**config.mk**
```make
export PLATFORM = asap7
export DESIGN_NAME = fetch_queue
export DESIGN_NICKNAME = d
export VERILOG_FILES = /design/src/rtl/fetch_pkg.sv /design/src/rtl/fetch_fifo.sv /design/src/rtl/fetch_queue.sv
export SDC_FILE = /design/constraint.sdc
export NUM_CORES = 1
export LEC_CHECK = 0
export BUFFER_PORTS_ARGS = -buffer_cell BUFx3_ASAP7_75t_R
export CORE_MARGIN = 1.2
export CORE_UTILIZATION = 45
export CORNER = WC
export DETAILED_ROUTE_END_ITERATION = 10
export PLACE_DENSITY_LB_ADDON = 0.25
export SLEW_MARGIN = 20
export SYNTH_ARGS = -nofsm -noshare
export SYNTH_HDL_FRONTEND = slang
export SYNTH_SLANG_ARGS = --single-unit
```
**constraint.sdc**
```tcl
# times in ps, capacitances in fF
create_clock -name clk -period 550 [get_ports clk]
set_clock_uncertainty 5 [all_clocks]
set_input_delay 55 -clock clk [delete_from_list [all_inputs] [get_ports clk]]
set_output_delay 55 -clock clk [all_outputs]
set_load 1 [all_outputs]
```
**src/rtl/fetch_pkg.sv**
```systemverilog
// Shared defaults for the instruction-fetch front end and the counter-width helper.
package fetch_pkg;
  localparam int FETCH_DEPTH    = 4;
  localparam int FETCH_RESET_PC = 0;
  localparam int FETCH_PC_STEP  = 4;

  // Counters must represent 0..depth inclusive.
  function automatic int cnt_w(input int depth);
    return $clog2(depth) + 1;
  endfunction
endpackage

```
**src/rtl/fetch_fifo.sv**
```systemverilog
// Prefetch FIFO: pointer-based ring with synchronous clear and a zeroed head when empty.
module fetch_fifo
  import fetch_pkg::*;
#(
  parameter int W     = 64,
  parameter int DEPTH = FETCH_DEPTH
) (
  input  logic                     clk,
  input  logic                     rst_n,
  input  logic                     clr_i,
  input  logic                     push_i,
  input  logic [W-1:0]             din_i,
  input  logic                     pop_i,
  output logic [W-1:0]             head_o,
  output logic [cnt_w(DEPTH)-1:0]  occ_o
);
  localparam int AW = $clog2(DEPTH);
  localparam int CW = cnt_w(DEPTH);

  logic [W-1:0]  mem_q [DEPTH];
  logic [AW-1:0] rd_q, wr_q;
  logic [CW-1:0] occ_q;
  logic          do_pop;

  assign do_pop = pop_i && (occ_q != '0);

  always_ff @(posedge clk or negedge rst_n) begin
    if (!rst_n) begin
      rd_q  <= '0;
      wr_q  <= '0;
      occ_q <= '0;
    end else if (clr_i) begin
      rd_q  <= '0;
      wr_q  <= '0;
      occ_q <= '0;
    end else begin
      if (push_i) wr_q <= wr_q + 1'b1;
      if (do_pop) rd_q <= rd_q + 1'b1;
      occ_q <= occ_q + CW'(push_i) - CW'(do_pop);
    end
  end

  // Storage needs no reset: the head is masked while the FIFO is empty.
  always_ff @(posedge clk) begin
    if (push_i && !clr_i) mem_q[wr_q] <= din_i;
  end

  assign head_o = (occ_q != '0) ? mem_q[rd_q] : '0;
  assign occ_o  = occ_q;
endmodule

```
**src/rtl/fetch_queue.sv**
```systemverilog
// Fetch front end: PC generator, credit-limited in-order IM requests, prefetch FIFO,
// and flush handling that discards responses still in flight for the old path.
module fetch_queue
  import fetch_pkg::*;
#(
  parameter int                ADDR_W   = 32,
  parameter int                INST_W   = 32,
  parameter int                DEPTH    = FETCH_DEPTH,
  parameter logic [ADDR_W-1:0] RESET_PC = ADDR_W'(FETCH_RESET_PC),
  parameter int                PC_STEP  = FETCH_PC_STEP
) (
  input  logic              clk,
  input  logic              rst,
  input  logic              flush,
  input  logic [ADDR_W-1:0] new_addr,
  output logic              im_req,
  output logic [ADDR_W-1:0] im_addr,
  input  logic              im_ready,
  input  logic              im_rvalid,
  input  logic [INST_W-1:0] im_rdata,
  output logic              id_valid,
  output logic [ADDR_W-1:0] id_pc,
  output logic [INST_W-1:0] id_inst,
  input  logic              id_ready
);
  localparam int CW = cnt_w(DEPTH);

  typedef struct packed {
    logic [ADDR_W-1:0] pc;
    logic [INST_W-1:0] inst;
  } entry_t;

  logic [ADDR_W-1:0] pc_q, pc_d, resp_pc_q, resp_pc_d;
  logic [CW-1:0]     outst_q, outst_d, drop_q, drop_d, occ;
  logic [CW:0]       inflight;
  logic              accept, stale, push, pop;
  entry_t            push_ent, head;

  // Credits cover both buffered entries and responses not yet returned.
  assign inflight = {1'b0, occ} + {1'b0, outst_q};
  assign im_req   = rst && !flush && (inflight < (CW+1)'(DEPTH));
  assign im_addr  = pc_q;
  assign accept   = im_req && im_ready;
  assign stale    = (drop_q != '0);
  assign push     = im_rvalid && !flush && !stale;
  assign pop      = id_valid && id_ready && !flush;
  assign push_ent = '{pc: resp_pc_q, inst: im_rdata};

  always_comb begin
    pc_d      = pc_q;
    resp_pc_d = resp_pc_q;
    outst_d   = outst_q;
    drop_d    = drop_q;
    if (flush) begin
      pc_d      = new_addr;
      resp_pc_d = new_addr;
      outst_d   = outst_q - CW'(im_rvalid);
      drop_d    = outst_q - CW'(im_rvalid);
    end else begin
      if (accept)            pc_d      = pc_q + ADDR_W'(PC_STEP);
      if (push)              resp_pc_d = resp_pc_q + ADDR_W'(PC_STEP);
      if (im_rvalid && stale) drop_d   = drop_q - 1'b1;
      outst_d = outst_q + CW'(accept) - CW'(im_rvalid);
    end
  end

  always_ff @(posedge clk or negedge rst) begin
    if (!rst) begin
      pc_q      <= RESET_PC;
      resp_pc_q <= RESET_PC;
      outst_q   <= '0;
      drop_q    <= '0;
    end else begin
      pc_q      <= pc_d;
      resp_pc_q <= resp_pc_d;
      outst_q   <= outst_d;
      drop_q    <= drop_d;
    end
  end

  fetch_fifo #(.W(ADDR_W + INST_W), .DEPTH(DEPTH)) u_fifo (
    .clk    (clk),
    .rst_n  (rst),
    .clr_i  (flush),
    .push_i (push),
    .din_i  (push_ent),
    .pop_i  (pop),
    .head_o (head),
    .occ_o  (occ)
  );

  assign id_valid = (occ != '0);
  assign id_pc    = head.pc;
  assign id_inst  = head.inst;

  // IM must never answer a request that was not issued.
  rsp_without_req: assert property (@(posedge clk) disable iff (!rst)
    im_rvalid |-> (outst_q != '0));
endmodule

```
== After elaboration in Yosys (flattened, before gate mapping) ==
Memory sizes are Yosys's and may differ from the RTL's.
Cells that the tools add are included.
Cells by class
  $add $sub $neg: 11
  multipliers: 0
  divide/modulo/power cells: 0
  magnitude comparators: 1
  equality and inequality tests: 0
  shift-type cells: 0
  muxes and demuxes: 15
  bitwise logic cells: 0
  reduce and logical (&&, ||, !) cells: 18
Operator list (count)
  $mux 32: 4
  $add 32x3->32 const B: 2
  $mux 64: 1
  $mux 3: 4
  $logic_and 1x1->1: 10
  $sub 3x1->3: 3
  $mux 2: 4
  $reduce_bool 2->1: 4
  $add 3x1->3: 2
  $reduce_bool 3->1: 2
  $add 2x1->2 const B: 2
  $add 3x3->4: 1
  $lt 4x3->1 const B: 1
  $sub 3x1->3 const B: 1
  $logic_not 1->1: 2
  $mux 1: 2
Word-level totals
  register bits after elaboration: 77
  bits in latches: 0
  RAM bits: 256
  bits in read-only memories: 0
  input bits: 70
  output and inout bits: 98
  logic and storage cells: 53
  memories: 1
Memory list
  u_fifo.mem_q: words 4, width 64, rd ports 1, clocked after memory_dff 0, write ports 1, RTL line fetch_fifo.sv:20  | logic [W-1:0] mem_q [DEPTH];

== Longest topological paths before layout ==
Gate-level depths: netlist of run 1.
  word-level depth: 7
  gate-level depth with buffers: 10
  gate-level depth less buffers: 9

== Modules after synthesis ==
A second synthesis of run 1 with hierarchy kept.
Unflattened totals
  cell total of the unflattened synthesis: 2037
  area total of the unflattened synthesis: 258.372 µm²
Modules (own cells, without submodules)
  fetch_fifo: instances 1, cells an instance 1577, area an instance 196.072 µm², sequential area each 77.303 µm²
  fetch_queue: instances 1, cells an instance 460, area an instance 62.300 µm², sequential area each 25.777 µm²

== Least setup slack after synthesis of run 1 ==
Ideal clock, no wire load.
  kind: register to register
  start: reg outst_q[1]
  end: reg outst_q[2]
  setup time: 34.4 ps
  arrival time: 552.8 ps
  data required time: 510.6 ps
  path slack: -42.2 ps
  cell stages (with the launch flop): 10
  path buffers: 0
  clock period less this slack: 592.2 ps
  cells stage by stage: DFFASRHQNx1 AOI211x1 OR5x1 INVx3 NAND2x1 NAND2x1 AOI21x1 FAx1 XNOR2x2 XNOR2x2
On the way
  cells in the longest elaborated chain, start to end: 7
  elaborated cells on any way between the ends: 8
  those cells by class: add/sub: 4; order compare: 1; mux: 1; reduce/logical: 2
Ends and longest elaborated chain
  start: declaration: RTL line fetch_queue.sv:34  | logic [CW-1:0] outst_q, outst_d, drop_q, drop_d, occ;
  start signal: assignment: RTL line fetch_queue.sv:76  | outst_q <= outst_d;
  $add 3x3->4: RTL line fetch_queue.sv:40  | assign inflight = {1'b0, occ} + {1'b0, outst_q};
  $lt 4x3->1: RTL line fetch_queue.sv:41  | assign im_req = rst && !flush && (inflight < (CW+1)'(DEPTH));
  $logic_and 1x1->1: RTL line fetch_queue.sv:41
  named net im_req: RTL line fetch_queue.sv:16  | output logic im_req,
  $logic_and 1x1->1: RTL line fetch_queue.sv:43  | assign accept = im_req && im_ready;
  $add 3x1->3: RTL line fetch_queue.sv:63  | outst_d = outst_q + CW'(accept) - CW'(im_rvalid);
  $sub 3x1->3: RTL line fetch_queue.sv:63
  $mux 3: RTL line fetch_queue.sv:54  | if (flush) begin
  named net outst_d[2]: RTL line fetch_queue.sv:34
The timed path passes the listed nets, and every way through them passes these cells.
A chain may end at the register's enable or synchronous reset.

== Final worst setup path of run 1 ==
  start: reg u_fifo.rd_q[1]
  end: out id_inst[7]
On the way
  cells in the longest elaborated chain, start to end: 2
Ends and longest elaborated chain
  start: declaration: RTL line fetch_fifo.sv:21  | logic [AW-1:0] rd_q, wr_q;
  start signal: assignment: RTL line fetch_fifo.sv:38  | if (do_pop) rd_q <= rd_q + 1'b1;
  $mem_v2 4x64
  $mux 64: RTL line fetch_fifo.sv:48  | assign head_o = (occ_q != '0) ? mem_q[rd_q] : '0;
  end: declaration: RTL line fetch_queue.sv:23  | output logic [INST_W-1:0] id_inst,
No other way between the ends.

==> impl_results.md, run 1 <==
- Synthesis-to-layout area growth: 16.9%
- Via count: about 17000
- Max clock buf depth: 3
- Commonest non-fill, non-tap cell in the layout: DFFHQNx1
- GRT overflow: 0
- Crit path buffers/inverters: 2
- F_max: between 1.5 and 2 GHz
- Worst reg2reg path depth: 9
- Worst reg2reg startpoint: u_fifo.occ_o[2]
- Total global-route track usage: 9.69%
- Critical path arrival: just under 500 ps
- Total Die Area: roughly 650 sq um
- Vias in the first global route: between 15000 and 20000
- Hold wc startpoint: im_rdata[6]
- Cells after synthesis: 1833
- DRT iter0 DRCs: a little under 500
- Max H-tree Level: 1
- Worst Path Max Fanout: 65
- Multi-input logic area: 116 sq um
- TritonCTS Sinks: roughly 330
- Final Cell Area: between 200 and 300 sq um
- Most frequent cells in the layout: DFFHQNx1, NAND2x1, INVx1, AO21x1, BUFx2
- Synth cell types: 36
- Hold Vio Cnt, Final: 0
- Slew HR: between 30 and 40%
- Layout Nets: 2248
- Type of the worst min-delay path: input port to flip-flop
- Routed len/inst: approximately 2.3 um
- M4 Usage GRT: just under 2%
- Antenna viol nets, final: 0
- Post-layout min period: between 500 and 600 ps
- Root buffer cell: BUFx8
- CTS tree: done
- Worst Path Required: between 400 and 500 ps
- Util after Layout: 53.6%
- Register area: a little over 100 sq um
- Leak: between 3000 and 4000 nW
- # fillers: about 2700
- Reg2reg setup slack: around 24 ps
- Peak supply drop: around 2.6 mV
- Period utilization: between 90% and 100%
- Total negative slack: 0 ps
- Largest net degree at the start of global routing: 76
- M3 usage: 19.7%
- Post-synth top area share: approximately 31%
- TritonRoute pass-1 iters: 4
- Yosys warns: 1
- Reg2Reg Capture Point: outst_q[2]
- Detailed Place HPWL: roughly 3400 um
- Hold depth: 4
- Netlist Area Pre-Place: 239 sq um
- Status: finished clean
- Grt peak-use layer: M2
- CP Class: flip-flop to output port
- Via density: roughly 7.4
- Number of buffers created by CTS: 20
- WHS Endpoint: u_fifo.mem_q[3][6]
- Initial core utilization: about 46%
- Setup crit end kind: output port
- Post-route DRC: 0
- Seq cells post-synth: 331
- First-pass GRT wire length: roughly 8200 um
- DIE WIDTH: 25.4 um
- Fraction of registers with async set/reset: around 23%
- RSZ-0062 raised after global routing: true
- Diode count: 0
- Final setup vio count: 0
- Clock Pin Slew Worst Setup and Hold Paths: 24 ps
- Chip Height: between 20 and 30 um
- Final max-slew violation count: 0
- Most area-consuming cells after synthesis: DFFHQNx1, DFFASRHQNx1, NAND2x1
- CP Cell Sequence: BUFx12 -> OA211x2 -> OA21x2 -> BUFx3
- DP Area: ~260 sq um
- # rows: 84
- Slowest-stage cell, CP: DFFASRHQNx1
- Slew @ Worst Pin: 211 ps
- Post-synth top area cell: DFFHQNx1
- Crit start category: flip-flop
- Critical path's top delay family: flip-flops
- Synth Flop Type: DFFHQNx1
- Max-Cap Viols: 0
- Share of cells above drive strength 1: roughly 42%
- WL final: around 5500 um
- Worst-Skew Late Latency: 131 ps
- Avg Cell Area, Syn: between 0.1 and 0.15 sq um
- I/O Buffers: ~170
- Cell Pwr Density: ~7600 nW/um^2
- Core area: 521 sq um
- GP Congestion: between 0.5 and 0.6
- CP peak stage delay: 118 ps
- M2 Usage GRT: about a quarter
- IO Pins: 168
- Sequential share of the synthesized area: 43.2%
## worst reg2reg max path, stage delays in order (launching register included)
cell and delay [ps]:
DFFASRHQNx1 117, NAND2x1 23, OR5x1 103, INVx3 37
NAND2x2 22, NAND2x2 26, AOI21x1 23, FAx1 38
XNOR2x2 63, XNOR2x2 42
## cell type report
type	count	share of cell area, %
Multi-Input combinational cell	1167	41.7
Sequential cell	331	37.0
Timing Repair inverter	1	0.0209
Clock inverter	7	0.209
Clock buffer	29	2.78
Tie cell	75	1.18
Timing Repair Buffer	393	12.4
Inverter	187	2.96
Tap cell	168	1.76
## sequential cells by signal, indices dropped and copies added (netlist names)
signal,count
outst_q,3
resp_pc_q,31
u_fifo.occ_o,3
u_fifo.wr_q,2
drop_q,3
u_fifo.rd_q,2
u_fifo.mem_q,256
im_addr,31
## cells by family after synthesis
group           after synthesis  share of synthesized area (%)
simple gates                565                           21.3
buf+inv                     334                           8.16
compound gates              564                           24.7
flops                       331                           43.2
other cells                   1                         0.0183
xor+xnor                     36                           2.42
fa+ha+maj                     2                          0.171
## synth_stat cells, types with 2 or more instances
master,number
BUFx2,127
AO32x1,11
OA21x2,157
OR2x2,14
DFFHQNx1,256
INVx1,186
AOI21x1,44
AO21x1,183
OAI21x1,11
FAx1,2
AO222x2,5
DFFASRHQNx1,75
OA211x2,136
BUFx3,15
NOR2x1,82
BUFx6f,4
NOR3x1,3
NAND2x1,230
AND3x1,13
AO221x1,12
OR4x1,28
AND4x1,10
XOR2x2,17
OR3x1,31
AO22x1,2
XNOR2x2,19
OR5x1,17
AND2x2,134
AOI211x1,2
## stage by stage
| step | hold WS (ps) | total power, W | instances | worst slack, ps |
|---|---|---|---|---|
| floorplan | 21.8 | 0.00141 | 1907 | -4.41 |
| global placement | 75.5 | 0.00163 | 2165 | 31.6 |
| detailed placement | 76.3 | 0.00163 | 2165 | 25.0 |
| CTS | 0.126 | 0.00210 | 2334 | 0.180 |
| global route | 0.565 | 0.00220 | 2358 | -8.01 |
| finish | 5.04 | 0.00212 | 2358 | 7.39 |
## power breakdown
part / internal (W) / switching [W]
clock network: 0.000236 / 0.000200
logic: 0.000506 / 0.000364
registers: 0.000734 / 0.0000793
total: 0.00148 / 0.000644
## how the worst max path moves through the flow
stage / startpoint / to / slack, ps / cells past startpoint
4_1_cts: u_fifo.rd_q[0] / id_pc[27] / 0.2 / 6
6_report: u_fifo.rd_q[1] / id_inst[7] / 7 / 4
2_1_floorplan: outst_q[1] / outst_q[2] / -4 / 9
3_3_place_gp: u_fifo.occ_o[1] / im_addr[11] / 32 / 7
3_5_place_dp: u_fifo.occ_o[1] / im_addr[7] / 25 / 7
5_1_grt: u_fifo.rd_q[1] / id_inst[7] / -8 / 4
## metal layers
layer | vias to the layer above | routed length [um]
M1 | 6724 | -
M2 | 9568 | 2200
M3 | 1002 | 2650
M4 | 101 | 534
M5 | 0 | 101
M6 | 0 | 0
M7 | - | 0
## what timing repair did
item | CTS | global route
setup endpoints to repair | 65 | 68
hold buffers | 130 | 4
hold endpoints to repair | 269 | 4
gates cloned | 3 | 9
setup buffers | 0 | 11
pin swaps | 0 | 15
gates resized for setup | 36 | 25
No activity file was read; power rests on OpenSTA's default activity.
==> inputs of run 2 (changes only) <==
--- a/config.mk
+++ b/config.mk
@@ -10,7 +10,8 @@
 export CORE_UTILIZATION = 45
 export CORNER = WC
 export DETAILED_ROUTE_END_ITERATION = 10
-export PLACE_DENSITY_LB_ADDON = 0.25
+export PLACE_DENSITY = 0.67
+export RECOVER_POWER = 100
 export SLEW_MARGIN = 20
 export SYNTH_ARGS = -nofsm -noshare
 export SYNTH_HDL_FRONTEND = slang
==> run 2 against run 1 <==
Against the previous run:
- setup slack improved by 0.52 ps
- power is 1.5% lower
- combinational power is essentially flat
- critical path type unchanged
- largest cell class unchanged
- highest routed layer unchanged
==> impl_results.md, run 2 (synthesis gave the netlist of run 1 again) <==
- Status: finished clean
- Max-Cap Viols: 0
- Layout Nets: 2238
- Multi-input logic area: around 120 sq um
- Vias in the first global route: about 16000
- Antenna viol nets, final: 0
- # fillers: between 2000 and 3000
- Critical path arrival: ~480 ps
- Root buffer cell: BUFx8
- Hold Vio Cnt, Final: 0
- Final setup vio count: 0
- Type of the worst min-delay path: input port to flip-flop
- Initial core utilization: between 40% and 50%
- # rows: 84
- CP peak stage delay: about 100 ps
- Share of cells above drive strength 1: between 40% and 50%
- Routed len/inst: approximately 2.3 um
- Core area: roughly 520 sq um
- Total global-route track usage: about a tenth
- Worst-Skew Late Latency: between 100 and 150 ps
- WL final: between 5000 and 6000 um
- Final Power: around 0.0021 W
- First-pass GRT wire length: ~8300 um
- Reg2Reg Capture Point: outst_q[2]
- Final Cell Area: about 280 sq um
- Peak supply drop: 2.79 mV
- CP Class: flip-flop to output port
- WHS Endpoint: u_fifo.mem_q[3][17]
- GP Congestion: ~0.54
- Clock Pin Slew Worst Setup and Hold Paths: about 26 ps
- DIE WIDTH: 25.4 um
- I/O Buffers: around 170
- Hold wc startpoint: im_rdata[17]
- Via count: roughly 17000
- Commonest non-fill, non-tap cell in the layout: DFFHQNx1
- CTS tree: done
- Reg2reg setup slack: roughly 19 ps
- Worst Path Max Fanout: 25
- DP Area: 256 sq um
- Number of buffers created by CTS: 20
- Setup crit end kind: output port
- TritonCTS Sinks: ~330
- Worst reg2reg startpoint: u_fifo.occ_o[1]
- Worst Path Required: just under 500 ps
- Hold Slack: around 4.3 ps
- Synthesis-to-layout area growth: 16.2%
- Cell Pwr Density: about 7500 nW/um^2
- TritonRoute pass-1 iters: 4
- Detailed Place HPWL: ~3400 um
- Chip Height: about 25 um
- Most frequent cells in the layout: DFFHQNx1, NAND2x1, BUFx2, INVx1, AO21x1
- IO Pins: 168
- Slowest-stage cell, CP: DFFASRHQNx1
- Crit start category: flip-flop
- Util after Layout: 53.3%
- Most flops, register: u_fifo.mem_q
- Slew HR: about 6.1%
- Total Die Area: between 600 and 700 sq um
- Final max-slew violation count: 0
- GRT overflow: 0
- CP Cell Sequence: BUFx10 -> BUFx16f -> NAND2x1 -> OA211x2 -> OA21x2 -> BUFx3
- DRT iter0 DRCs: roughly 450
- Slew @ Worst Pin: about 300 ps
- Max clock buf depth: 3
- Diode count: 0
- Hold depth: 4
- RSZ-0062 raised after global routing: true
- Largest register FFs: roughly 260
- Max H-tree Level: 1
- Register area: 103 sq um
- Largest net degree at the start of global routing: 85
- Total negative slack: 0 ps
- Leak: approximately 3500 nW
- Post-layout min period: 542 ps
- Period utilization: between 90% and 100%
- Via density: roughly 7.4
- Post-route DRC: 0
- Worst reg2reg path depth: 10
- F_max: approximately 1.8 GHz
-- run 2: through the flow --
stage / setup WS [ps] / std cells
after floorplan: -4.41 / 1907
after global placement: 30.7 / 2162
after detailed placement: 30.3 / 2162
after CTS: 2.37 / 2332
after global routing: -7.13 / 2344
final: 7.92 / 2344
-- run 2: final cells by class --
type | count | share of cell area [%]
Multi-Input combinational cell | 1167 | 42.0
Sequential cell | 331 | 37.2
Timing Repair Buffer | 384 | 12.3
Inverter | 187 | 2.97
Clock buffer | 30 | 2.61
Tap cell | 168 | 1.77
Tie cell | 75 | 1.18
Clock inverter | 2 | 0.0578
-- run 2: how the worst max path moves through the flow --
stage | startpoint | end | slack [ps] | cells after the start
2_1_floorplan | outst_q[1] | outst_q[2] | -4 | 9
3_3_place_gp | u_fifo.occ_o[1] | outst_q[2] | 31 | 9
3_5_place_dp | u_fifo.occ_o[1] | outst_q[2] | 30 | 9
4_1_cts | u_fifo.rd_q[0] | id_inst[9] | 2 | 6
5_1_grt | u_fifo.occ_o[0] | id_inst[8] | -7 | 5
6_report | u_fifo.rd_q[0] | id_inst[9] | 8 | 6
-- run 2: worst max-delay path: cells and delay by family (launching register included) --
kind,cells,cell delay (ps)
buffers and inverters,3,125
AO/OA/AOI/OAI,2,95
AND/OR/NAND/NOR,1,17
flip-flops,1,102
-- run 2: timing repair --
action / 4_1_cts / 5_1_grt
endpoints found under the setup margin: 65 / 64
pin swaps: 0 / 4
hold buffers: 132 / 4
endpoints found under the hold margin: 237 / 4
resized for setup: 32 / 17
cloned: 4 / 5
setup buffers: 2 / 4
-- run 2: report_power, final --
part	internal, W	total [W]	switching [W]
sequential	0.000735	0.000815	0.0000794
clock	0.000214	0.000403	0.000189
combinational	0.000508	0.000874	0.000363
total	0.00146	0.00209	0.000632
-- run 2: per-layer routing --
layer / wire length, um / global-route usage (%)
M4: 540 / 2.33
M3: 2610 / 20.0
M7: 0 / 0
M2: 2180 / 23.7
M5: 89 / 1.21
M6: 0 / 0
==> inputs of run 3 (changes only) <==
--- a/config.mk
+++ b/config.mk
@@ -10,7 +10,7 @@
 export CORE_UTILIZATION = 45
 export CORNER = WC
 export DETAILED_ROUTE_END_ITERATION = 10
-export PLACE_DENSITY = 0.67
+export PLACE_DENSITY = 0.65
 export RECOVER_POWER = 100
 export SLEW_MARGIN = 20
 export SYNTH_ARGS = -nofsm -noshare
==> constraint.sdc (replaced) <==
# times in ps, capacitances in fF
create_clock -name clk -period 570 [get_ports clk]
set_clock_uncertainty 5 [all_clocks]
set_input_delay 28.5 -clock clk [delete_from_list [all_inputs] [get_ports clk]]
set_output_delay 28.5 -clock clk [all_outputs]
set_load 1 [all_outputs]
==> run 3 against run 2 <==
Against the previous run:
- the run now ends with slew limit unresolved
- setup slack improved by 8.9 ps
- sequential cell count unchanged
- largest cell class unchanged
- global-route usage about the same
- sequential power decreased by 3.4%
- first-iteration DRC count decreased by 23%
- non-clock buffer count increased by 111
==> impl_results.md, run 3 (synthesis gave the netlist of run 1 again) <==
- Switch share: a little under a third
- Final Cell Area: roughly 280 sq um
- Most frequent cells in the layout: BUFx2, DFFHQNx1, NAND2x1, INVx1, AO21x1
- Max clock buf depth: 3
- Status: complete, but fails checks
- # fillers: about 2700
- CP peak stage delay: about 100 ps
- Critical path arrival: 520 ps
- Post-layout min period: 553 ps
- CTS tree: done
- Cells after DPL: approximately 2200
- Logic pwr share: ~40%
- GP Congestion: about 0.57
- Largest register FFs: 256
- Slowest-stage cell, CP: DFFASRHQNx1
- Largest net degree at the start of global routing: 83
- DRT iter0 DRCs: around 350
- Number of buffers created by CTS: 21
- DP Area: about 260 sq um
- Via count: 17600
- Crit start category: flip-flop
- Multi-input logic area: between 100 and 150 sq um
- TritonCTS Sinks: ~330
- Vias in the first global route: ~16000
- Worst Path Required: approximately 540 ps
- Crit path buffers/inverters: 2
- Worst Path Max Fanout: between 80 and 90
- Period utilization: 97.1%
- Via density: slightly above 7
- Share of cells above drive strength 1: between 40% and 50%
- Diode count: 0
- Initial core utilization: 45.9%
- Failing checks: slew limit
- DIE WIDTH: around 25 um
- Final setup vio count: 0
- Layout Nets: roughly 2400
- # rows: 84
- Total global-route track usage: about a tenth
- F_max: approximately 1.8 GHz
- Slew @ Worst Pin: between 400 and 500 ps
- Psw: 0.000606 W
- Antenna viol nets, final: 0
- Peak supply drop: 2.75 mV
- Setup crit end kind: output port
- Hold Vio Cnt, Final: 0
- Non-filler cells, final: 2460
- Clock share of power: 21.1%
- Internal power: ~0.0014 W
- Chip Height: between 20 and 30 um
- Commonest non-fill, non-tap cell in the layout: BUFx2
- Max-Cap Viols: 0
- Routed len/inst: approximately 2.2 um
- WL final: roughly 5300 um
- Post-route DRC: 0
- Most flops, register: u_fifo.mem_q
- TritonRoute pass-1 iters: 4
- CP Cell Sequence: BUFx8 -> OA211x2 -> OA21x2 -> BUFx3
- Sequential share of power: between 30% and 40%
- First-pass GRT wire length: around 8300 um
- Cell Pwr Density: between 7000 and 8000 nW/um^2
- Root buffer cell: BUFx8
- Max H-tree Level: 1
- IO Pins: approximately 170
- GRT overflow: 0
- Final max-slew violation count: 68
- Total Die Area: 647 sq um
- Leak: about 3500 nW
- Slew HR: -48.6%
- Clock Pin Slew Worst Setup and Hold Paths: about 24 ps
- Type of the worst min-delay path: input port to flip-flop
- CP Class: flip-flop to output port
- Total negative slack: 0 ps
- Hold Slack: 3.85 ps
- Detailed Place HPWL: roughly 3400 um
- Synthesis-to-layout area growth: 18.8%
- Worst-Skew Late Latency: 132 ps
- Register area: slightly above 100 sq um
- Core area: about 520 sq um
- I/O Buffers: roughly 170
- Critical path's top delay family: compound AO/OA/AOI/OAI gates
- Reg2reg setup slack: 18 ps
==> run 3: path summary, 6_finish.rpt <==
kind                                startpoint                  end  cells after the start
min                               new_addr[14]          im_addr[14]                      5
min reg2reg                u_fifo.mem_q[2][50]  u_fifo.mem_q[2][50]                      1
min in group asynchronous                  rst        resp_pc_q[10]                      7
max reg2reg                        im_addr[15]          im_addr[21]                      6
max in group asynchronous                  rst           im_addr[4]                      8
max                             u_fifo.rd_q[0]          id_inst[29]                      4
==> run 3: power groups by stage <==
| stage | clock [W] | combinational, W | sequential [W] |
|---|---|---|---|
| 2_1_floorplan | 0 | 0.000566 | 0.000799 |
| 3_3_place_gp | 0 | 0.000767 | 0.000803 |
| 3_5_place_dp | 0 | 0.000772 | 0.000804 |
| 4_1_cts | 0.000428 | 0.000817 | 0.000788 |
| 5_1_grt | 0.000444 | 0.000846 | 0.000794 |
| 6_report | 0.000424 | 0.000799 | 0.000787 |
==> run 3: layer usage <==
metal | share of wire [%] | up-vias | wire [um] | global-route usage [%]
M1 | - | 6929 | - | -
M2 | 39 | 9582 | 2080 | 23.1
M3 | 49 | 953 | 2620 | 20.4
M4 | 9.6 | 106 | 511 | 2.17
M5 | 2.0 | 0 | 104 | 1.50
M6 | 0 | 0 | 0 | 0
M7 | 0 | - | 0 | 0
==> run 3: area by class of cell <==
type / instances / share of cell area, %
clock buffer: 29 / 2.75
clock inverter: 8 / 0.303
inverter: 187 / 2.91
multi-input combinational: 1167 / 41.0
sequential: 331 / 36.4
tap: 168 / 1.73
tie: 75 / 1.16
timing repair buffer: 495 / 13.8
==> run 3: metrics by stage <==
stage / total power, W / utilization [%] / worst slack (ps)
final: 0.00201 / 54.5 / 16.8
after global routing: 0.00208 / 54.5 / -0.746
after CTS: 0.00203 / 54.6 / 4.75
after detailed placement: 0.00158 / 49.2 / 30.0
after global placement: 0.00157 / 49.1 / 32.7
after floorplan: 0.00136 / - / 1.16
==> run 3: what timing repair did <==
action	in CTS	in global routing
hold endpoints to repair	273	1
setup buffers	0	2
cloned	0	1
setup endpoints to repair	64	65
hold buffers	262	1
==> run 3: worst min-delay path, cell delays in order <==
cell and delay, ps:
BUFx2 23, BUFx3 25, BUFx2 29, AO32x1 31, AO21x1 27
